`config.mk`:
```
export PLATFORM = asap7
export DESIGN_NAME = pac_flash_writer
export DESIGN_NICKNAME = d
export VERILOG_FILES = /design/src/rtl/pac_flash_writer_pkg.sv /design/src/rtl/pac_flash_writer_watchdog.sv /design/src/rtl/pac_flash_writer.sv
export SDC_FILE = /design/constraint.sdc
export NUM_CORES = 1
export LEC_CHECK = 0
export BUFFER_PORTS_ARGS = -buffer_cell BUFx2_ASAP7_75t_R
export CAP_MARGIN = 25
export CORE_ASPECT_RATIO = 0.6
export CORE_MARGIN = 1.2
export CORE_UTILIZATION = 48
export CORNER = BC
export CTS_CLUSTER_SIZE = 30
export DETAILED_ROUTE_END_ITERATION = 8
export PLACE_DENSITY_LB_ADDON = 0.2
export REMOVE_ABC_BUFFERS = 1
export SYNTH_ARGS = -nofsm -noshare
export SYNTH_HDL_FRONTEND = slang
export SYNTH_SLANG_ARGS = --single-unit
```
`constraint.sdc`:
```
# times in ps, capacitances in fF
create_clock -name clk -period 432 [get_ports clk]
set_input_delay 21.6 -clock clk [delete_from_list [all_inputs] [get_ports clk]]
set_output_delay 21.6 -clock clk [all_outputs]
set_load 1 [all_outputs]
```
`src/rtl/pac_flash_writer_pkg.sv`:
```
// Shared constants for the PAC write-back path: flash command codes, default
// SD-RAM / flash addresses of the PAC image, and its size.
package pac_flash_writer_pkg;

  localparam logic [1:0] FLASH_CMD_NOP   = 2'd0;
  localparam logic [1:0] FLASH_CMD_ERASE = 2'd1;
  localparam logic [1:0] FLASH_CMD_PROG  = 2'd2;

  localparam logic [23:0] RAM_ADDR_PAC   = 24'h77_E000;
  localparam logic [23:0] FLASH_ADDR_PAC = 24'h1F_0000;
  localparam logic [23:0] PAC_COPY_SIZE  = 24'h00_2000;

  localparam int PAC_PAGE_BYTES = 256;
  localparam int PAC_OFFSET_W   = 14;

  // Base plus byte offset; any carry out of bit 23 is discarded.
  function automatic logic [23:0] pac_addr(input logic [23:0]             base,
                                           input logic [PAC_OFFSET_W-1:0] offset);
    return base + {{(24-PAC_OFFSET_W){1'b0}}, offset};
  endfunction

endpackage

```
`src/rtl/pac_flash_writer_watchdog.sv`:
```
// Per-operation watchdog for the PAC writer: counts cycles while running and
// flags expiry after LIMIT cycles. Only instantiated with PAC_WRITE_TIMEOUT_EN.
module pac_wr_watchdog #(
  parameter logic [23:0] LIMIT = 24'd16_000_000
) (
  input  logic clk,
  input  logic reset_n,
  input  logic i_clear,
  input  logic i_run,
  output logic o_expired
);

  logic [23:0] r_count;

  always_ff @(posedge clk or negedge reset_n) begin
    if (!reset_n) begin
      r_count <= '0;
    end else if (i_clear) begin
      r_count <= '0;
    end else if (i_run && !o_expired) begin
      r_count <= r_count + 24'd1;
    end
  end

  // Asserted during the LIMIT-th running cycle.
  assign o_expired = i_run && (r_count >= LIMIT - 24'd1);

endmodule

```
`src/rtl/pac_flash_writer.sv`:
```
// PAC write-back: erases the PAC flash sector, then copies the image from
// SD-RAM one byte at a time in 256-byte page programs.
// Optional per-operation flash timeout: define PAC_WRITE_TIMEOUT_EN.
module pac_flash_writer
  import pac_flash_writer_pkg::*;
#(
  parameter logic [23:0] RAM_BASE       = RAM_ADDR_PAC,
  parameter logic [23:0] FLASH_BASE     = FLASH_ADDR_PAC,
  parameter int          PAC_BYTES      = int'(PAC_COPY_SIZE),
  parameter int          PAGE_BYTES     = PAC_PAGE_BYTES,
  parameter logic [23:0] TIMEOUT_CYCLES = 24'd16_000_000
) (
  input  logic        clk,
  input  logic        reset_n,
  input  logic        start,
  output logic        busy,
  output logic        done,
  output logic        error,
  output logic        ram_rd,
  output logic [23:0] ram_addr,
  input  logic        ram_ack,
  input  logic [7:0]  ram_rdata,
  output logic        flash_cmd_valid,
  input  logic        flash_cmd_ready,
  output logic [1:0]  flash_cmd,
  output logic [23:0] flash_addr,
  output logic        flash_wvalid,
  input  logic        flash_wready,
  output logic [7:0]  flash_wdata,
  input  logic        flash_done
);

  typedef enum logic [3:0] {
    S_IDLE, S_ERASE, S_WAIT_ERASE, S_PROG_CMD, S_RD, S_WR, S_WAIT_PROG, S_FIN, S_ABORT
  } state_t;

  localparam logic [PAC_OFFSET_W-1:0] LAST_OFFSET = PAC_OFFSET_W'(PAC_BYTES);
  localparam logic [PAC_OFFSET_W-1:0] PAGE_MASK   = PAC_OFFSET_W'(PAGE_BYTES - 1);

  state_t                  r_state, w_next;
  logic [PAC_OFFSET_W-1:0] r_offset;
  logic [PAC_OFFSET_W-1:0] w_offset_inc;
  logic [7:0]              r_data;
  logic                    w_page_end;
  logic                    w_wd_expired;

  assign w_offset_inc = r_offset + 1'b1;
  assign w_page_end   = (w_offset_inc & PAGE_MASK) == '0;

  // NOTE: sequential state uses non-blocking assignments so every register
  // samples pre-edge values regardless of statement order.
  always_ff @(posedge clk or negedge reset_n) begin
    if (!reset_n) begin
      r_state  <= S_IDLE;
      r_offset <= '0;
      r_data   <= '0;
    end else begin
      r_state <= w_next;
      // Clearing on start also recovers a clean offset after an aborted copy.
      if (r_state == S_IDLE && start) begin
        r_offset <= '0;
      end else if (r_state == S_WR && flash_wready) begin
        r_offset <= w_offset_inc;
      end
      if (r_state == S_RD && ram_ack) begin
        r_data <= ram_rdata;
      end
    end
  end

  // NOTE: every output and the next state get a default before the case, so
  // no path through this block can infer a latch.
  always_comb begin
    w_next          = r_state;
    busy            = 1'b0;
    done            = 1'b0;
    ram_rd          = 1'b0;
    ram_addr        = '0;
    flash_cmd_valid = 1'b0;
    flash_cmd       = FLASH_CMD_NOP;
    flash_addr      = '0;
    flash_wvalid    = 1'b0;
    flash_wdata     = '0;
    unique case (r_state)
      S_IDLE: begin
        if (start) w_next = S_ERASE;
      end
      S_ERASE: begin
        busy            = 1'b1;
        flash_cmd_valid = 1'b1;
        flash_cmd       = FLASH_CMD_ERASE;
        flash_addr      = FLASH_BASE;
        if (flash_cmd_ready) w_next = S_WAIT_ERASE;
      end
      S_WAIT_ERASE: begin
        busy = 1'b1;
        if (flash_done)        w_next = S_PROG_CMD;
        else if (w_wd_expired) w_next = S_ABORT;
      end
      S_PROG_CMD: begin
        busy            = 1'b1;
        flash_cmd_valid = 1'b1;
        flash_cmd       = FLASH_CMD_PROG;
        flash_addr      = pac_addr(FLASH_BASE, r_offset);
        if (flash_cmd_ready) w_next = S_RD;
      end
      S_RD: begin
        busy     = 1'b1;
        ram_rd   = 1'b1;
        ram_addr = pac_addr(RAM_BASE, r_offset);
        if (ram_ack) w_next = S_WR;
      end
      S_WR: begin
        busy         = 1'b1;
        flash_wvalid = 1'b1;
        flash_wdata  = r_data;
        if (flash_wready) w_next = w_page_end ? S_WAIT_PROG : S_RD;
      end
      S_WAIT_PROG: begin
        busy = 1'b1;
        if (flash_done)        w_next = (r_offset == LAST_OFFSET) ? S_FIN : S_PROG_CMD;
        else if (w_wd_expired) w_next = S_ABORT;
      end
      S_FIN: begin
        done   = 1'b1;
        w_next = S_IDLE;
      end
      S_ABORT: begin
        w_next = S_IDLE;
      end
      default: w_next = S_IDLE;
    endcase
  end

`ifdef PAC_WRITE_TIMEOUT_EN
  logic w_wd_run;
  assign w_wd_run = (r_state == S_WAIT_ERASE) || (r_state == S_WAIT_PROG);

  pac_wr_watchdog #(.LIMIT(TIMEOUT_CYCLES)) u_watchdog (
    .clk       (clk),
    .reset_n   (reset_n),
    .i_clear   (!w_wd_run),
    .i_run     (w_wd_run),
    .o_expired (w_wd_expired)
  );

  assign error = (r_state == S_ABORT);
`else
  logic w_unused_timeout;
  assign w_unused_timeout = ^TIMEOUT_CYCLES;
  assign w_wd_expired     = 1'b0;
  assign error            = 1'b0;
`endif

endmodule

```
`asap7_excerpts/config.mk`:
```
# Some lines of asap7/config.mk
# The design's config.mk overrides what is set with ?=.
export DONT_USE_CELLS          = *x1p*_ASAP7* *xp*_ASAP7*
export DONT_USE_CELLS          += SDF* ICG*
export MIN_ROUTING_LAYER       ?= M2
export MIN_CLK_ROUTING_LAYER   ?= M4
export MAX_ROUTING_LAYER       ?= M7
```
`asap7_excerpts/tech.lef`:
```
# Some lines of asap7/lef/asap7_tech_1x_201209.lef
LAYER M2
  TYPE ROUTING ;
  DIRECTION HORIZONTAL ;
  WIDTH 0.018 ;
  PITCH 0.045 0.036 ;
END M2
LAYER M3
  TYPE ROUTING ;
  DIRECTION VERTICAL ;
  PITCH 0.036 ;
  WIDTH 0.018 ;
END M3
LAYER M4
  TYPE ROUTING ;
  DIRECTION HORIZONTAL ;
  PITCH 0.048 ;
  WIDTH 0.024 ;
END M4
LAYER M5
  TYPE ROUTING ;
  DIRECTION VERTICAL ;
  PITCH 0.048 ;
  WIDTH 0.024 ;
END M5
LAYER M6
  TYPE ROUTING ;
  DIRECTION HORIZONTAL ;
  PITCH 0.064 ;
  WIDTH 0.032 ;
END M6
LAYER M7
  TYPE ROUTING ;
  DIRECTION VERTICAL ;
  PITCH 0.064 ;
  WIDTH 0.032 ;
  TYPE ROUTING ;
  DIRECTION VERTICAL ;
END M7
# Some lines of asap7/lef/asap7sc7p5t_28_R_1x_220121a.lef
SITE asap7sc7p5t
  CLASS CORE ;
  SIZE 0.054 BY 0.270 ;
END asap7sc7p5t
```
`asap7_excerpts/setRC.tcl`:
```
# Some lines of asap7/setRC.tcl
# Resistance in kohm and capacitance in fF, per um of wire. Final timing uses extracted values instead.
set_layer_rc -layer M2 -resistance 4.62311E-02 -capacitance 1.84542E-01
set_layer_rc -layer M3 -resistance 3.63251E-02 -capacitance 1.53955E-01
set_layer_rc -layer M4 -resistance 2.03083E-02 -capacitance 1.89434E-01
set_layer_rc -layer M5 -resistance 1.93005E-02 -capacitance 1.71593E-01
set_layer_rc -layer M6 -resistance 1.18619E-02 -capacitance 1.76146E-01
set_layer_rc -layer M7 -resistance 1.25311E-02 -capacitance 1.47030E-01
set_wire_rc -signal -resistance 3.23151E-02 -capacitance 1.73323E-01
set_wire_rc -clock -resistance 5.13971E-02 -capacitance 1.44549E-01
```
`asap7_excerpts/cells.lib`:
```
/* An excerpt, not the whole library; the values are those that the flow read. It holds, for a
   selection of cell families, the type with the most instances after synthesis (run 1). Some cells
   of the worst setup path after layout (run 1) are included. Delay tables are given for some arcs
   of that path, cut to the rows and columns near its slews and loads. The other tables are samples,
   cut to their first index points. All files have the units and conditions of the first. Everything
   else is left out. */
/* asap7/lib/NLDM/asap7sc7p5t_INVBUF_RVT_FF_nldm_220122.lib.gz */
library (asap7sc7p5t_INVBUF_RVT_FF_nldm_211120) {
  delay_model : table_lookup;
  capacitive_load_unit (1,ff);
  leakage_power_unit : "1pW";
  time_unit : "1ps";
  voltage_unit : "1V";
  nom_temperature : 0;
  nom_voltage : 0.77;
  operating_conditions (PVT_0P77V_0C) {
    process : 1;
    temperature : 0;
    voltage : 0.77;
  }
  lu_table_template (delay_template_7x7_x1) {
    variable_1 : input_net_transition;
    variable_2 : total_output_net_capacitance;
  }
  cell (BUFx2_ASAP7_75t_R) {
    area : 0.0729;
    leakage_power () {
      value : 86.9786;
    }
    pin (Y) {
      direction : output;
      function : "A";
      max_capacitance : 92.16;
      timing () {
        related_pin : "A";
        timing_sense : positive_unate;
        timing_type : combinational;
        cell_rise (delay_template_7x7_x1) {
          index_1 ("5, 10");
          index_2 ("1.44, 2.88");
          values ( \
            "12.833, 15.1458", \
            "14.375, 16.6819" \
          );
        }
      }
    }
    pin (A) {
      direction : input;
      capacitance : 0.577042;
      rise_capacitance : 0.577042;
      fall_capacitance : 0.576706;
    }
  }
  cell (INVx1_ASAP7_75t_R) {
    area : 0.04374;
    leakage_power () {
      value : 32.6162;
    }
    pin (Y) {
      direction : output;
      function : "!A";
      max_capacitance : 46.08;
      timing () {
        related_pin : "A";
        timing_sense : negative_unate;
        timing_type : combinational;
        cell_rise (delay_template_7x7_x1) {
          index_1 ("80, 160, 320");
          index_2 ("1.44, 2.88, 5.76");
          values ( \
            "20.7902, 28.861, 41.2033", \
            "28.3053, 39.0587, 55.8996", \
            "39.2435, 53.6985, 75.924" \
          );
        }
        cell_fall (delay_template_7x7_x1) {
          index_1 ("20, 40, 80, 160");
          index_2 ("1.44, 2.88, 5.76, 11.52");
          values ( \
            "10.1602, 14.3589, 21.2492, 34.4354", \
            "13.0167, 18.6943, 27.2499, 40.9069", \
            "16.525, 24.021, 35.6269, 53.035", \
            "20.6049, 30.6629, 45.8437, 69.4384" \
          );
        }
      }
    }
    pin (A) {
      direction : input;
      capacitance : 0.683716;
      rise_capacitance : 0.683678;
      fall_capacitance : 0.683716;
    }
  }
}
/* asap7/lib/NLDM/asap7sc7p5t_SIMPLE_RVT_FF_nldm_211120.lib.gz */
library (asap7sc7p5t_SIMPLE_RVT_FF_nldm_250407) {
  lu_table_template (delay_template_7x7) {
    variable_1 : input_net_transition;
    variable_2 : total_output_net_capacitance;
  }
  cell (AND2x2_ASAP7_75t_R) {
    area : 0.08748;
    pin (Y) {
      direction : output;
      function : "(A * B)";
      max_capacitance : 92.16;
      timing () {
        related_pin : "B";
        timing_sense : positive_unate;
        timing_type : combinational;
        cell_rise (delay_template_7x7) {
          index_1 ("20, 40");
          index_2 ("1.44, 2.88");
          values ( \
            "18.674, 21.1732", \
            "22.2, 24.7497" \
          );
        }
      }
    }
    pin (A) {
      direction : input;
      capacitance : 0.565527;
      rise_capacitance : 0.565527;
      fall_capacitance : 0.554236;
    }
    pin (B) {
      direction : input;
      capacitance : 0.577011;
      rise_capacitance : 0.576139;
      fall_capacitance : 0.577011;
    }
  }
  cell (NAND2x1_ASAP7_75t_R) {
    area : 0.08748;
    cell_leakage_power : 73.0228;
    leakage_power () {
      value : 73.0228;
    }
    pin (Y) {
      direction : output;
      function : "(!A) + (!B)";
      max_capacitance : 46.08;
    }
    pin (A) {
      direction : input;
      capacitance : 1.07898;
      rise_capacitance : 1.07898;
      fall_capacitance : 1.04531;
    }
    pin (B) {
      direction : input;
      capacitance : 1.08055;
      rise_capacitance : 1.07894;
      fall_capacitance : 1.08055;
    }
  }
  cell (NOR2x1_ASAP7_75t_R) {
    area : 0.08748;
    cell_leakage_power : 45.8729;
    leakage_power () {
      value : 45.8729;
    }
    pin (Y) {
      direction : output;
      function : "(!A * !B)";
      max_capacitance : 46.08;
    }
    pin (A) {
      direction : input;
      capacitance : 1.08944;
      rise_capacitance : 1.05275;
      fall_capacitance : 1.08944;
    }
    pin (B) {
      direction : input;
      capacitance : 1.10419;
      rise_capacitance : 1.10419;
      fall_capacitance : 1.10223;
    }
  }
  cell (OR3x1_ASAP7_75t_R) {
    area : 0.08748;
    pin (Y) {
      direction : output;
      function : "(A) + (B) + (C)";
      max_capacitance : 46.08;
      timing () {
        related_pin : "A";
        timing_sense : positive_unate;
        timing_type : combinational;
        cell_fall (delay_template_7x7) {
          index_1 ("20, 40, 80");
          index_2 ("5.76, 11.52, 23.04");
          values ( \
            "36.2849, 49.9621, 76.7037", \
            "41.0852, 54.8386, 81.5859", \
            "47.8224, 61.7935, 88.764" \
          );
        }
      }
    }
    pin (A) {
      direction : input;
      capacitance : 0.653695;
      rise_capacitance : 0.653695;
      fall_capacitance : 0.652467;
    }
    pin (B) {
      direction : input;
      capacitance : 0.613187;
      rise_capacitance : 0.60146;
      fall_capacitance : 0.613187;
    }
    pin (C) {
      direction : input;
      capacitance : 0.646268;
      rise_capacitance : 0.633163;
      fall_capacitance : 0.646268;
    }
  }
}
/* asap7/lib/NLDM/asap7sc7p5t_SEQ_RVT_FF_nldm_220123.lib */
library (asap7sc7p5t_SEQ_RVT_FF_nldm_220123) {
  lu_table_template (delay_template_7x7) {
    variable_1 : input_net_transition;
    variable_2 : total_output_net_capacitance;
  }
  power_lut_template (passive_power_template_7x1) {
    variable_1 : input_transition_time;
  }
  cell (DFFASRHQNx1_ASAP7_75t_R) {
    area : 0.37908;
    leakage_power () {
      value : 190.671;
    }
    pin (QN) {
      direction : output;
      function : "IQN";
      max_capacitance : 46.08;
      timing () {
        related_pin : "CLK";
        timing_sense : non_unate;
        timing_type : rising_edge;
        cell_rise (delay_template_7x7) {
          index_1 ("20, 40");
          index_2 ("5.76, 11.52, 23.04");
          values ( \
            "60.2201, 76.7139, 107.432", \
            "64.1477, 80.6348, 111.372" \
          );
        }
      }
    }
    pin (CLK) {
      direction : input;
      capacitance : 0.503152;
      rise_capacitance : 0.503152;
      fall_capacitance : 0.502958;
      internal_power () {
        when : "(!D * !RESETN * !SETN * !QN)";
        rise_power (passive_power_template_7x1) {
          index_1 ("5, 10, 20");
          values ( \
            "0.3345, 0.32966, 0.324972" \
          );
        }
      }
    }
    pin (D) {
      direction : input;
      capacitance : 0.623429;
      rise_capacitance : 0.623429;
      fall_capacitance : 0.620511;
    }
    pin (RESETN) {
      direction : input;
      capacitance : 0.802909;
      rise_capacitance : 0.802909;
      fall_capacitance : 0.800303;
    }
    pin (SETN) {
      direction : input;
      capacitance : 1.16446;
      rise_capacitance : 1.16211;
      fall_capacitance : 1.16446;
    }
    ff (IQN,IQNN) {
      clear : "!SETN";
      clocked_on : "CLK";
      next_state : "!D";
      preset : "!RESETN";
    }
  }
}
```
* After elaboration in Yosys (flattened, before gate mapping)
Index checks and enable logic that the tools add are counted.
Storage, ports and cells: bits in registers 26, bits of input ports 15, output and inout bits 64, word-level logic and storage cells 51
Cells by class: add/sub/neg operators 3, equality and inequality tests 15, mux-type cells 21, reductions and logical operators 9
Operators with widths (count):
- one-hot mux 22 bit (2 select lines) | 1
- two-way mux 14 bit | 2
- two-way mux 4 bit | 7
- one-hot mux 4 bit (7 select lines) | 1
- adder 23 x 14 -> 24 bit, first input constant | 1
- two-way mux 24 bit | 1
- adder 21 x 14 -> 22 bit, first input constant | 1
- equality test 4 x 3 -> 1 bit, second input constant | 4
- adder 14 x 1 -> 14 bit, second input constant | 1
- equality test 14 bit, second input constant | 1
- logical NOT 14 bit | 1
- inequality test 2 bit, second input constant | 7
- equality test 4 x 2 -> 1 bit, second input constant | 2
- two-way mux 8 bit | 1
- AND reduction 7 bit | 1
- OR reduction 6 bit | 1
- two-way mux 1 bit | 5
- equality test 4 x 1 -> 1 bit, second input constant | 1
- logical NOT 4 bit | 1
- one-hot mux 2 bit (2 select lines) | 1
- logical AND 1 bit | 3
- two-way mux 3 bit | 1
- two-way mux 2 bit | 1
- nonzero test 2 bit | 1
- OR reduction 2 bit | 1

* Longest topological paths before layout
Gate-level depths: netlist (run 1).
depth in word-level cells 5, mapped depth 9, depth with buffers taken out 6

* Worst setup path after synthesis (run 1)
Ideal clock, no wire load.
kind flip-flop to flip-flop, start point register r_offset[2], end point register r_offset[12], setup time 14.8 ps, arrival 202.8 ps, data required time 417.2 ps, path slack 214.4 ps, cell stages (with the launch flop) 6, buffers on the path 0, period minus slack after synthesis 217.6 ps, cells stage by stage DFFASRHQNx1 > OR5x1 > OR4x2 > OR5x1 > NAND2x1 > AND3x2
On the way: word-level cells in the longest chain between the ends 3
Ends and longest elaborated chain:
- start, declared | line pac_flash_writer.sv:41 | logic [PAC_OFFSET_W-1:0] r_offset;
- start signal, assigned | line pac_flash_writer.sv:63 | r_offset <= w_offset_inc;
- adder 14 x 1 -> 14 bit | line pac_flash_writer.sv:47 | assign w_offset_inc = r_offset + 1'b1;
- two-way mux 14 bit | line pac_flash_writer.sv:62 | end else if (r_state == S_WR && flash_wready) begin
- two-way mux 14 bit | line pac_flash_writer.sv:60 | if (r_state == S_IDLE && start) begin
No other way between the ends. The select of a mux whose other input is x is not followed. A chain may end at the register's enable or synchronous reset.

* Worst setup path in the final report (run 1)
start point register r_state[2], end point output flash_addr[13]
On the way: word-level cells in the longest chain between the ends 2, elaborated cells on any way between the ends 3, classes of those cells eq/ne: 2; mux: 1
Ends and longest elaborated chain:
- start, declared | line pac_flash_writer.sv:40 | state_t r_state, w_next;
- start signal, assigned | line pac_flash_writer.sv:58 | r_state <= w_next;
- equality test 4 x 2 -> 1 bit or equality test 4 x 1 -> 1 bit (tied branches) | line pac_flash_writer.sv:84 | unique case (r_state)
- one-hot mux 22 bit (2 select lines) * | line pac_flash_writer.sv:84
- end, declared | line pac_flash_writer.sv:26 | output logic [23:0] flash_addr,
Mark *: on every way between the ends. The rest lies on a longest branch, timed or not.

* Use of the excerpt's cells after synthesis (run 1)
Cells by type:
- NOR2x1 | count 44, area of all instances 3.849 um^2
- BUFx2 | count 28, area of all instances 2.041 um^2
- DFFASRHQNx1 | count 25, area of all instances 9.477 um^2
- NAND2x1 | count 11, area of all instances 0.962 um^2
- INVx1 | count 11, area of all instances 0.481 um^2
- AND2x2 | count 10, area of all instances 0.875 um^2
- OR3x1 | count 6, area of all instances 0.525 um^2
- other types (26) | count 66, area of all instances 7.071 um^2
- all cells | count 201, area of all instances 25.282 um^2

* Cell delays on the worst setup path of the routed design (run 1)
Loads are pin plus wire capacitance. Wire resistance can move a delay away from a plain table lookup.
Start of the path: kind flip-flop to output port, launch clock arrival 37.8 ps
Arc by arc:
- DFFASRHQNx1 | arc CLK->QN, transitions rise->rise, wire delay to the input 0.0 ps, input transition 34.3 ps, load capacitance 8.87 fF, arc delay 71.7 ps, arrival at the output 109.6 ps
- INVx1 | arc A->Y, transitions rise->fall, wire delay to the input 0.5 ps, input transition 63.7 ps, load capacitance 3.33 fF, arc delay 23.3 ps, arrival at the output 133.4 ps
- OR3x1 | arc A->Y, transitions fall->fall, wire delay to the input 0.3 ps, input transition 30.8 ps, load capacitance 17.78 fF, arc delay 65.6 ps, arrival at the output 199.3 ps
- INVx1 | arc A->Y, transitions fall->rise, wire delay to the input 1.2 ps, input transition 97.8 ps, load capacitance 2.40 fF, arc delay 28.2 ps, arrival at the output 228.6 ps
- AND2x2 | arc B->Y, transitions rise->rise, wire delay to the input 0.1 ps, input transition 35.3 ps, load capacitance 0.63 fF, arc delay 19.9 ps, arrival at the output 248.6 ps
- BUFx2 | arc A->Y, transitions rise->rise, wire delay to the input 0.0 ps, input transition 6.7 ps, load capacitance 1.20 fF, arc delay 13.0 ps, arrival at the output 261.6 ps
End of the path: arrival 261.7 ps, data required time 410.4 ps, path slack 148.7 ps

==> out/metrics.csv, run 1 <==
stage;metric;value;unit
placed_design;GPL Wtd Cong;0.543;
finish;Fill cells;305;
sta;Final Hold Fails;0;
synthesis;ys flop type;DFFASRHQNx1;
synthesis;top-count cell post-synth;NOR2x1;
placed_design;Placement Setup Slack;195;ps
synthesis;count of state elements after synthesis;25;
setup_path;CP top delay family;simple AND/OR/NAND/NOR gates;
floorplanning;Die ar.;94.4;sq um
setup_path;critical path data arrival time;262;ps
floorplanning;Ports;79;
clocking;Sink Count;25;
detailed_routing;Routed Antenna Nets;0;
sta;Max Freq;3530;MHz
finish;Final nets;299;
setup_path;CP most frequent cell;INVx1;
detailed_routing;DRT iter0 DRCs;71;
worst_hold_path;Hold WC Path Type;primary input to flip-flop;
finish;Synth-to-Final Area Change;24.3;%
detailed_routing;Pre-Repair DR Iteration Count;4;
clocking;worst-skew pair later-pin latency;39;ps
finish;area of the multi-input gates;12.6;sq um
detailed_routing;vias;1947;
power_and_ir_drop;maximum VDD drop;3.46;mV
synthesis;synthesized cell area;25.3;sq um
clocking;Worst-path clk slew;34;ps
clocking;CTS tree;built;
sta;fin crit period;283;ps
detailed_routing;Via density;6.03;
detailed_routing;M3 wire length;234;um
detailed_routing;Routed WL;544;um
floorplanning;Die H;8.02;um
sta;setup violators final;0;
placed_design;# port buffers;71;
clocking;Num CTS Buffers;3;
synthesis;asr flop ratio synth;1.00;
finish;layout cell share with drive strength beyond 1;0.420;
setup_path;Crit Path Category;flip-flop to output pin;
placed_design;post-placement cell area;30.3;sq um
floorplanning;FP Rows;20;
setup_path;crit path cell chain;INVx1 > OR3x1 > INVx1 > AND2x2 > BUFx2;
sta;final worst path period share;0.656;
setup_path;CP bufs+invs;3;
synthesis;top cells by count, synth;44 x NOR2x1, 28 x BUFx2, 25 x DFFASRHQNx1;
synthesis;largest area contributor in the netlist;DFFASRHQNx1;
synthesis;Yosys top cell area share;0.375;
synthesis;Mapped Cells;201;
placed_design;post-DP HPWL;422;um
detailed_routing;M4 routed WL;50;um
setup_path;CP required;410;ps
setup_path;CP Capture Type;output pin;
setup_path;Crit Path Max Fanout;14;
clocking;Root Buffer;BUFx2;
floorplanning;die width;11.8;um
global_routing;GRT Overall Usage;0.0711;
global_routing;total gr overflow;0;
clocking;post-cts sizing count;0;
finish;register area;9.48;sq um
synthesis;sequential-to-total area share from yosys stat;0.375;
detailed_routing;Post-route DRC;0;
sta;worst-margin pin slew;114;ps
synthesis;Synth Warn #;1;
floorplanning;Starting Density;0.504;
synthesis;Avg Cell Area, Syn;0.126;sq um
sta;Final Skew;3.97;ps
sta;RSZ-0062 raised after global routing;no;
finish;Design Area, Final;31.4;sq um
synthesis;Area contributors post-synth;DFFASRHQNx1 37%, NOR2x1 15%, BUFx2 8.1%;
clocking;maximum clock insertion buffer count;2;
global_routing;largest net degree at the start of global routing;26;
setup_path;critical path's largest stage delay;72;ps
detailed_routing;drt wl/cell;1.68;um
global_routing;first-pass GRT wire length;885;um
synthesis;Synth cell types;33;
power_and_ir_drop;power per standard cell area;11900;nW/um^2
finish;Diodes inserted;0;
sta;Setup WS post-layout;149;ps
power_and_ir_drop;P_leak;16.0;nW
flow_run;max-cap violations;0;
sta;setup_tns;0;ps
sta;Max-slew headroom;0.643;
status;status;complete, no violations;
clocking;Post-CTS Setup Repair Bufs;0;
sta;final hold slack;3.63;ps
floorplanning;area of the core;50.2;sq um
detailed_routing;Routed M2 length;218;um
sta;Final Slew Violations;0;
global_routing;vias in the first global route;1840;
setup_path;CP max stage cell;DFFASRHQNx1;
clocking;H-tree Lvls;1;
setup_path;startpoint type of the worst setup path;flip-flop;
[sequential cells by signal (all words and copies together) (netlist names)]
signal / flops
r_state: 3
r_offset: 14
r_data: 8
[per-layer routing]
metal / track usage / share of wire / vias up
M7: 0 / 0 / -
M6: 0 / 0 / 0
M5: 0.0323 / 0.075 / 0
M4: 0.0247 / 0.092 / 54
M3: 0.124 / 0.43 / 143
M2: 0.171 / 0.40 / 996
M1: - / - / 754
[worst register-to-register path: cells and delay by family (launching register included)]
kind | cells | stage delay [ps]
simple gates | 3 | 96
compound gates | 1 | 11
buf+inv | 2 | 53
flops | 1 | 72
[cell usage in the layout (no fill, tap or decap), types with 4 or more instances in the layout]
cell type and instances:
OR3x1 6, AO21x1 9, TIEHIx1 25, NOR2x1 44, BUFx2 85, AND4x1 4, NAND2x1 11, TIELOx1 7
XOR2x2 5, AND2x2 10, DFFASRHQNx1 25, INVx1 11, AND3x1 9, OR2x2 4
[cells by family after synthesis]
kind of cell           count (synthesis)  synth area share
flip-flops                            25             0.375
other                                  2           0.00346
buffers and inverters                 45             0.123
XOR/XNOR                               8            0.0513
AO/OA/AOI/OAI                         18            0.0732
AND/OR/NAND/NOR                      103             0.374
[path summary, 6_finish.rpt]
check | start | endpoint | slack [ps] | depth (start not counted)
setup / recovery | r_state[2]$_DFFE_PN0P_ | flash_addr[13] | 149 | 5
hold / removal | ram_rdata[4] | r_data[4]$_DFFE_PN0P_ | 4 | 3
setup reg to reg | r_state[2]$_DFFE_PN0P_ | r_state[2]$_DFFE_PN0P_ | 190 | 6
hold reg to reg | r_data[7]$_DFFE_PN0P_ | r_data[7]$_DFFE_PN0P_ | 55 | 2
max in group asynchronous | reset_n | r_offset[9]$_DFFE_PN0P_ | 399 | 3
min in group asynchronous | reset_n | r_data[4]$_DFFE_PN0P_ | 10 | 3
[stage by stage]
stage | util | total power, mW | cells
6_report | 0.626 | 0.375 | 323
5_1_grt | 0.626 | 0.391 | 323
4_1_cts | 0.625 | 0.376 | 322
3_5_place_dp | 0.604 | 0.335 | 308
3_3_place_gp | 0.604 | 0.334 | 308
2_1_floorplan | - | 0.276 | 197
[layout make-up]
| cell class | count | share of cell area |
|---|---|---|
| clock buffer | 3 | 0.00696 |
| clock inverter | 1 | 0.00278 |
| inverter | 11 | 0.0153 |
| multi-input combinational | 129 | 0.401 |
| sequential | 25 | 0.302 |
| tap | 40 | 0.0371 |
| tie | 32 | 0.0445 |
| timing repair buffer | 82 | 0.190 |
[power by group]
part / internal (mW) / switching [mW]
sequential: 0.104 / 0.0393
clock: 0.0112 / 0.0290
combinational: 0.0949 / 0.0971
[repair_timing]
item,CTS,global route
endpoints found under the hold margin,34,1
setup endpoints to repair,0,0
hold buffers,10,1
Note: power is estimated with default switching activity, not from simulation.
==> inputs of run 2 (changes only) <==
--- a/config.mk
+++ b/config.mk
@@ -9,7 +9,7 @@
 export CAP_MARGIN = 25
 export CORE_ASPECT_RATIO = 0.6
 export CORE_MARGIN = 1.2
-export CORE_UTILIZATION = 48
+export CORE_UTILIZATION = 45
 export CORNER = BC
 export CTS_CLUSTER_SIZE = 30
 export DETAILED_ROUTE_END_ITERATION = 8
==> constraint.sdc (replaced) <==
# times in ps, capacitances in fF
create_clock -name clk -period 253 [get_ports clk]
set_input_delay 12.65 -clock clk [delete_from_list [all_inputs] [get_ports clk]]
set_output_delay 12.65 -clock clk [all_outputs]
set_load 1 [all_outputs]
==> run 2 against run 1 <==
Net effect:
- die area rose by 5.0%
- critical endpoint is now flash_addr[7]
- utilization up 0.50 points
- clock skew hardly changed
- combinational power grew 94%
- hold slack got worse by 1.3 ps
- register-to-register slack worse by 150 ps
- design area increased by 4.3%
- highest routed layer unchanged
==> out/metrics.csv, run 2 (synthesis gave the netlist of run 1 again) <==
stage;metric;value;unit;change
status;status;complete, no violations;;
worst_hold_path;Hold WC Path Type;primary input to asynchronous set/reset pin;;
floorplanning;FP Rows;20;;unchanged
sta;Max-slew headroom;0.738;;+0.0950
clocking;post-cts sizing count;0;;unchanged
finish;most common cell after layout, fill and taps aside;BUFx2;;
setup_path;crit path cell chain;BUFx3 > INVx1 > OR3x1 > BUFx3 > NOR2x1 > BUFx2;;
setup_path;CP required;240;ps;-170 ps
floorplanning;Starting Density;0.487;;-0.0170
clocking;worst-skew pair later-pin latency;37;ps;about the same
finish;register bank with the most flops;r_offset;;
setup_path;critical path's largest stage delay;52;ps;-20 ps
clocking;H-tree Lvls;1;;unchanged
global_routing;M3 usage;0.129;;+0.00581
sta;Max Freq;4470;MHz;
detailed_routing;Routed Antenna Nets;0;;unchanged
setup_path;reg2reg setup slack;36;ps;-154 ps
finish;Diodes inserted;0;;unchanged
clocking;maximum clock insertion buffer count;2;;unchanged
global_routing;largest net degree at the start of global routing;26;;unchanged
placed_design;post-DP HPWL;460;um;+8.8%
global_routing;first-pass GRT wire length;938;um;+6.0%
finish;Final nets;316;;+5.7%
finish;registers with the most flip-flops;r_offset: 14 flops, r_data: 8 flops, r_state: 3 flops;;
global_routing;M2 track demand over resource;0.169;;-0.00169
sta;Final Skew;3.99;ps;+0.0194 ps
setup_path;Reg-to-Reg Start;r_state[1]$_DFFE_PN0P_;;
setup_path;critical path data arrival time;211;ps;-51 ps
placed_design;GPL Wtd Cong;0.580;;+6.8%
setup_path;Crit Reg-Reg Endpoint;r_offset[3]$_DFFE_PN0P_;;
sta;setup violators final;0;;unchanged
detailed_routing;Post-route DRC;0;;unchanged
global_routing;total gr overflow;0;;unchanged
floorplanning;die width;12.1;um;+2.6%
finish;max reg flops;14;;unchanged
sta;fin crit period;224;ps;
flow_run;max-cap violations;0;;unchanged
detailed_routing;DRT iter0 DRCs;36;;-49%
finish;register area;9.48;sq um;unchanged
setup_path;CP most frequent cell;BUFx3;;
detailed_routing;vias;2042;;+4.9%
sta;Final Hold Fails;0;;unchanged
global_routing;vias in the first global route;1923;;+4.5%
finish;Synth-to-Final Area Change;29.6;%;
clocking;Num CTS Buffers;3;;unchanged
setup_path;Crit Path Max Fanout;13;;-1
finish;area of the multi-input gates;12.6;sq um;unchanged
power_and_ir_drop;maximum VDD drop;6.06;mV;+75%
setup_path;CP max stage cell;DFFASRHQNx1;;
sta;worst-margin pin slew;83.7;ps;-30.4 ps
detailed_routing;drt wl/cell;1.69;um;+0.24%
floorplanning;Die H;8.21;um;+2.3%
sta;RSZ-0062 raised after global routing;no;;
setup_path;startpoint type of the worst setup path;flip-flop;;
floorplanning;Ports;79;;unchanged
clocking;CTS tree;built;;
finish;Fill cells;296;;-3.0%
power_and_ir_drop;P_leak;17.5;nW;+9.5%
power_and_ir_drop;Final Power;663;uW;+77%
global_routing;GRT busiest layer;M2;;
finish;commonest cells after routing, fill and taps aside;94 x BUFx2, 44 x NOR2x1, 25 x DFFASRHQNx1, 25 x TIEHIx1;;
setup_path;CP Capture Type;output pin;;
setup_path;R2R cell count;5;;-1
sta;final worst path period share;0.884;;
sta;setup_tns;0;ps;unchanged
clocking;Sink Count;25;;unchanged
finish;layout cell share with drive strength beyond 1;0.453;;+0.0328
sta;Final Slew Violations;0;;unchanged
global_routing;GRT Overall Usage;0.0721;;+0.00104
floorplanning;area of the core;51.9;sq um;+3.5%
setup_path;Crit Path Category;flip-flop to output pin;;
detailed_routing;Pre-Repair DR Iteration Count;3;;-1
detailed_routing;Via density;6.01;;-0.36%
power_and_ir_drop;power per standard cell area;20200;nW/um^2;+69%
global_routing;M4 Use GR;0.0256;;+0.000961
clocking;Root Buffer;BUFx2;;
placed_design;# port buffers;71;;unchanged
detailed_routing;Routed WL;574;um;+5.5%
clocking;Worst-path clk slew;31;ps;-4 ps
floorplanning;Die ar.;99.1;sq um;+5.0%
-- run 2: changes by cell type in the layout (fill, tap and decap cells not counted), sizes merged --
cell  before  now
INV       12   11
BUF       85  103
-- run 2: through the flow --
| step | setup slack, ps | hold WS, ps | utilization | instance area, sq um | instances |
|---|---|---|---|---|---|
| 6_report | 29.5 | 2.29 | 0.631 | 32.8 | 340 |
| 3_3_place_gp | 45.9 | 26.4 | 0.599 | 31.1 | 317 |
| 5_1_grt | 19.7 | 3.82 | 0.631 | 32.8 | 340 |
| 4_1_cts | 31.2 | 4.38 | 0.631 | 32.8 | 340 |
| 3_5_place_dp | 41.6 | 26.3 | 0.599 | 31.1 | 317 |
| 2_1_floorplan | 30.2 | -4.25 | - | 24.0 | 197 |
-- run 2: final cells by class --
type,instances,share of cell area
inverters,11,0.0147
clock buffers,4,0.00890
repair buffers,99,0.224
multi-input cells,129,0.385
well taps,40,0.0356
tie cells,32,0.0427
flip-flops and latches,25,0.289
-- run 2: layer usage --
| layer | wire length [um] | part of all wire | vias up |
|---|---|---|---|
| M4 | 63 | 0.11 | 54 |
| M7 | 0 | 0 | - |
| M1 | - | - | 788 |
| M6 | 0 | 0 | 0 |
| M3 | 237 | 0.41 | 127 |
| M5 | 44 | 0.077 | 0 |
| M2 | 229 | 0.40 | 1073 |
-- run 2: power breakdown --
group	total [mW]	internal [mW]	switching [mW]
clock network	0.0651	0.0213	0.0438
logic	0.373	0.181	0.192
registers	0.225	0.177	0.0482
total	0.663	0.380	0.284
-- run 2: worst max path at each step --
stage / startpoint / cells after the start / end
4_1_cts: r_state[2]$_DFFE_PN0P_ / 6 / flash_addr[7]
2_1_floorplan: r_state[2]$_DFFE_PN0P_ / 6 / r_state[2]$_DFFE_PN0P_
6_report: r_state[2]$_DFFE_PN0P_ / 6 / flash_addr[7]
3_5_place_dp: r_state[1]$_DFFE_PN0P_ / 5 / r_offset[3]$_DFFE_PN0P_
5_1_grt: r_state[2]$_DFFE_PN0P_ / 6 / flash_addr[7]
3_3_place_gp: r_state[0]$_DFFE_PN0P_ / 5 / r_offset[3]$_DFFE_PN0P_
-- run 2: worst max-delay path: cells and delay by family (launching register included) --
kind | cells | cell delay (ps)
and+or+nand+nor | 2 | 36
buffers and inverters | 4 | 81
DFF | 1 | 52
-- run 2: what timing repair did --
action	in CTS	in global routing
hold buffers	19	0
setup buffers	0	0
hold endpoints to repair	35	0
==> inputs of run 3 (changes only) <==
--- a/config.mk
+++ b/config.mk
@@ -13,6 +13,7 @@
 export CORNER = BC
 export CTS_CLUSTER_SIZE = 30
 export DETAILED_ROUTE_END_ITERATION = 8
+export GPL_TIMING_DRIVEN = 0
 export PLACE_DENSITY_LB_ADDON = 0.2
 export REMOVE_ABC_BUFFERS = 1
 export SYNTH_ARGS = -nofsm -noshare
==> run 3 against run 2 <==
Net effect:
- non-clock buffer count shrank 5
- clock-buffer cell count shrank 1
- cell count decreased by 1.5%
==> out/metrics.csv, run 3 (synthesis gave the netlist of run 1 again) <==
stage;metric;value;unit;change
status;status;complete, no violations;;
detailed_routing;Via density;6.03;;+0.40%
finish;commonest cells after routing, fill and taps aside;93 x BUFx2, 44 x NOR2x1, 25 x DFFASRHQNx1, 25 x TIEHIx1;;
setup_path;crit path cell chain;OR5x1 > OR4x2 > OR5x1 > NAND2x1 > AND3x2;;
setup_path;CP Capture Type;flip-flop;;
floorplanning;Starting Density;0.487;;unchanged
finish;Post-Route Utilization;0.625;;-0.00618
setup_path;crit path capture;r_offset[12]$_DFFE_PN0P_;;
clocking;Worst-path clk slew;33;ps;+3 ps
finish;Final nets;311;;-1.6%
sta;Final Skew;3.38;ps;-0.609 ps
setup_path;CP bufs+invs;0;;-4
sta;final worst path period share;0.941;;+0.0570
placed_design;post-placement cell area;30.3;sq um;-2.5%
setup_path;reg2reg setup slack;15;ps;-21 ps
clocking;H-tree Lvls;1;;unchanged
finish;most common cell after layout, fill and taps aside;BUFx2;;
setup_path;CP Depth;5;;-1
finish;Synth-to-Final Area Change;28.4;%;
setup_path;critical path data arrival time;263;ps;+52 ps
placed_design;GPL Wtd Cong;0.570;;-1.8%
setup_path;CP max stage cell;DFFASRHQNx1;;
detailed_routing;Routed WL;568;um;-1.0%
setup_path;Crit Path Category;flip-flop to flip-flop;;
worst_hold_path;Hold WC Path Type;primary input to asynchronous set/reset pin;;
finish;layout cell share with drive strength beyond 1;0.447;;-0.00588
sta;Final Hold Fails;0;;unchanged
finish;Diodes inserted;0;;unchanged
setup_path;R2R cell count;5;;unchanged
setup_path;Crit Reg-Reg Endpoint;r_offset[12]$_DFFE_PN0P_;;
finish;registers with the most flip-flops;r_offset: 14 flops, r_data: 8 flops, r_state: 3 flops;;
finish;Design Area, Final;32.5;sq um;-0.98%
global_routing;first-pass GRT wire length;907;um;-3.3%
floorplanning;Die ar.;99.1;sq um;unchanged
flow_run;max-cap violations;0;;unchanged
detailed_routing;vias;2020;;-1.1%
setup_path;Setup crit start;r_offset[3]$_DFFE_PN0P_;;
sta;worst-margin pin slew;85.8;ps;+2.11 ps
clocking;Root Buffer;BUFx2;;
clocking;Sink Count;25;;unchanged
detailed_routing;Routed Antenna Nets;0;;unchanged
detailed_routing;DRT iter0 DRCs;79;;+120%
sta;Max-slew headroom;0.732;;-0.00659
floorplanning;FP Rows;20;;unchanged
floorplanning;area of the core;51.9;sq um;unchanged
clocking;Num CTS Buffers;3;;unchanged
clocking;worst-skew pair later-pin latency;38;ps;about the same
placed_design;post-DP HPWL;424;um;-7.7%
sta;setup violators final;0;;unchanged
power_and_ir_drop;maximum VDD drop;6.82;mV;+13%
finish;register bank with the most flops;r_offset;;
setup_path;startpoint type of the worst setup path;flip-flop;;
detailed_routing;Pre-Repair DR Iteration Count;4;;+1
setup_path;CP top delay family;simple AND/OR/NAND/NOR gates;;
placed_design;DP Cell Count;308;;-2.8%
global_routing;GRT Overall Usage;0.0687;;-0.00341
setup_path;CP most frequent cell;OR5x1;;
global_routing;total gr overflow;0;;unchanged
global_routing;largest net degree at the start of global routing;26;;unchanged
clocking;CTS tree;built;;
placed_design;# port buffers;71;;unchanged
sta;setup_tns;0;ps;unchanged
sta;Max Freq;4200;MHz;-6.1%
global_routing;vias in the first global route;1868;;-2.9%
setup_path;Crit Path Max Fanout;7;;-6
floorplanning;Ports;79;;unchanged
power_and_ir_drop;power per standard cell area;20500;nW/um^2;+1.2%
finish;max reg flops;14;;unchanged
floorplanning;Die H;8.21;um;unchanged
sta;RSZ-0062 raised after global routing;no;;
setup_path;critical path's largest stage delay;64;ps;+12 ps
setup_path;Reg-to-Reg Start;r_offset[3]$_DFFE_PN0P_;;
detailed_routing;Post-route DRC;0;;unchanged
clocking;maximum clock insertion buffer count;2;;unchanged
finish;Non-Filler Instances;335;;-1.5%
sta;Final Slew Violations;0;;unchanged
setup_path;CP required;278;ps;+38 ps
floorplanning;die width;12.1;um;unchanged
power_and_ir_drop;P_leak;16.9;nW;-3.4%
detailed_routing;drt wl/cell;1.70;um;+0.43%
sta;fin crit period;238;ps;+14.4 ps
## run 3: timing repair
| item | in CTS | in global routing |
|---|---|---|
| hold buffers | 19 | 0 |
| hold endpoints to repair | 35 | 0 |
| gates resized for setup | 2 | 0 |
| setup buffers | 1 | 3 |
| endpoints found under the setup margin | 8 | 8 |
## run 3: tightest hold or removal path, cell delays in order
cell	delay (ps)
BUFx2	10
BUFx2	11
BUFx2	36
## run 3: worst min path at each step
stage               slack [ps]                       end             from
floorplan                   -4     r_data[0]$_DFFE_PN0P_          reset_n
global placement            26  r_offset[11]$_DFFE_PN0P_          reset_n
detailed placement          26  r_offset[11]$_DFFE_PN0P_          reset_n
CTS                          3    r_state[2]$_DFFE_PN0P_  flash_cmd_ready
global route                 2  r_offset[11]$_DFFE_PN0P_          reset_n
finish                     0.5  r_offset[11]$_DFFE_PN0P_          reset_n
## run 3: where the power goes
group	internal [mW]	switching (mW)
sequential	0.177	0.0477
combinational	0.180	0.191
clock	0.0192	0.0493
## run 3: area by class of cell
class                   instances  area [sq um]
inverters                      11         0.481
clock buffers                   3         0.219
fillers                       302          19.4
clock inverters                 1        0.0875
flip-flops and latches         25          9.48
repair buffers                 94          6.97
tie cells                      32          1.40
well taps                      40          1.17
multi-input cells             129          12.7
## run 3: through the flow
stage,power [mW],hold WS [ps],setup WS (ps)
CTS,0.652,3.27,0.388
global route,0.690,2.30,9.74
detailed placement,0.573,26.5,11.5
floorplan,0.471,-4.25,30.2
finish,0.665,0.489,15.0
global placement,0.572,26.4,10.7
## run 3: metal layers
metal  up-vias  wire length (um)  part of all wire  track usage
M5           0                43             0.076       0.0297
M1         778                 -                 -            -
M7           -                 0                 0            0
M3         139               244              0.43        0.125
M4          51                52             0.092       0.0229
M6           0                 0                 0            0
M2        1052               228              0.40        0.161
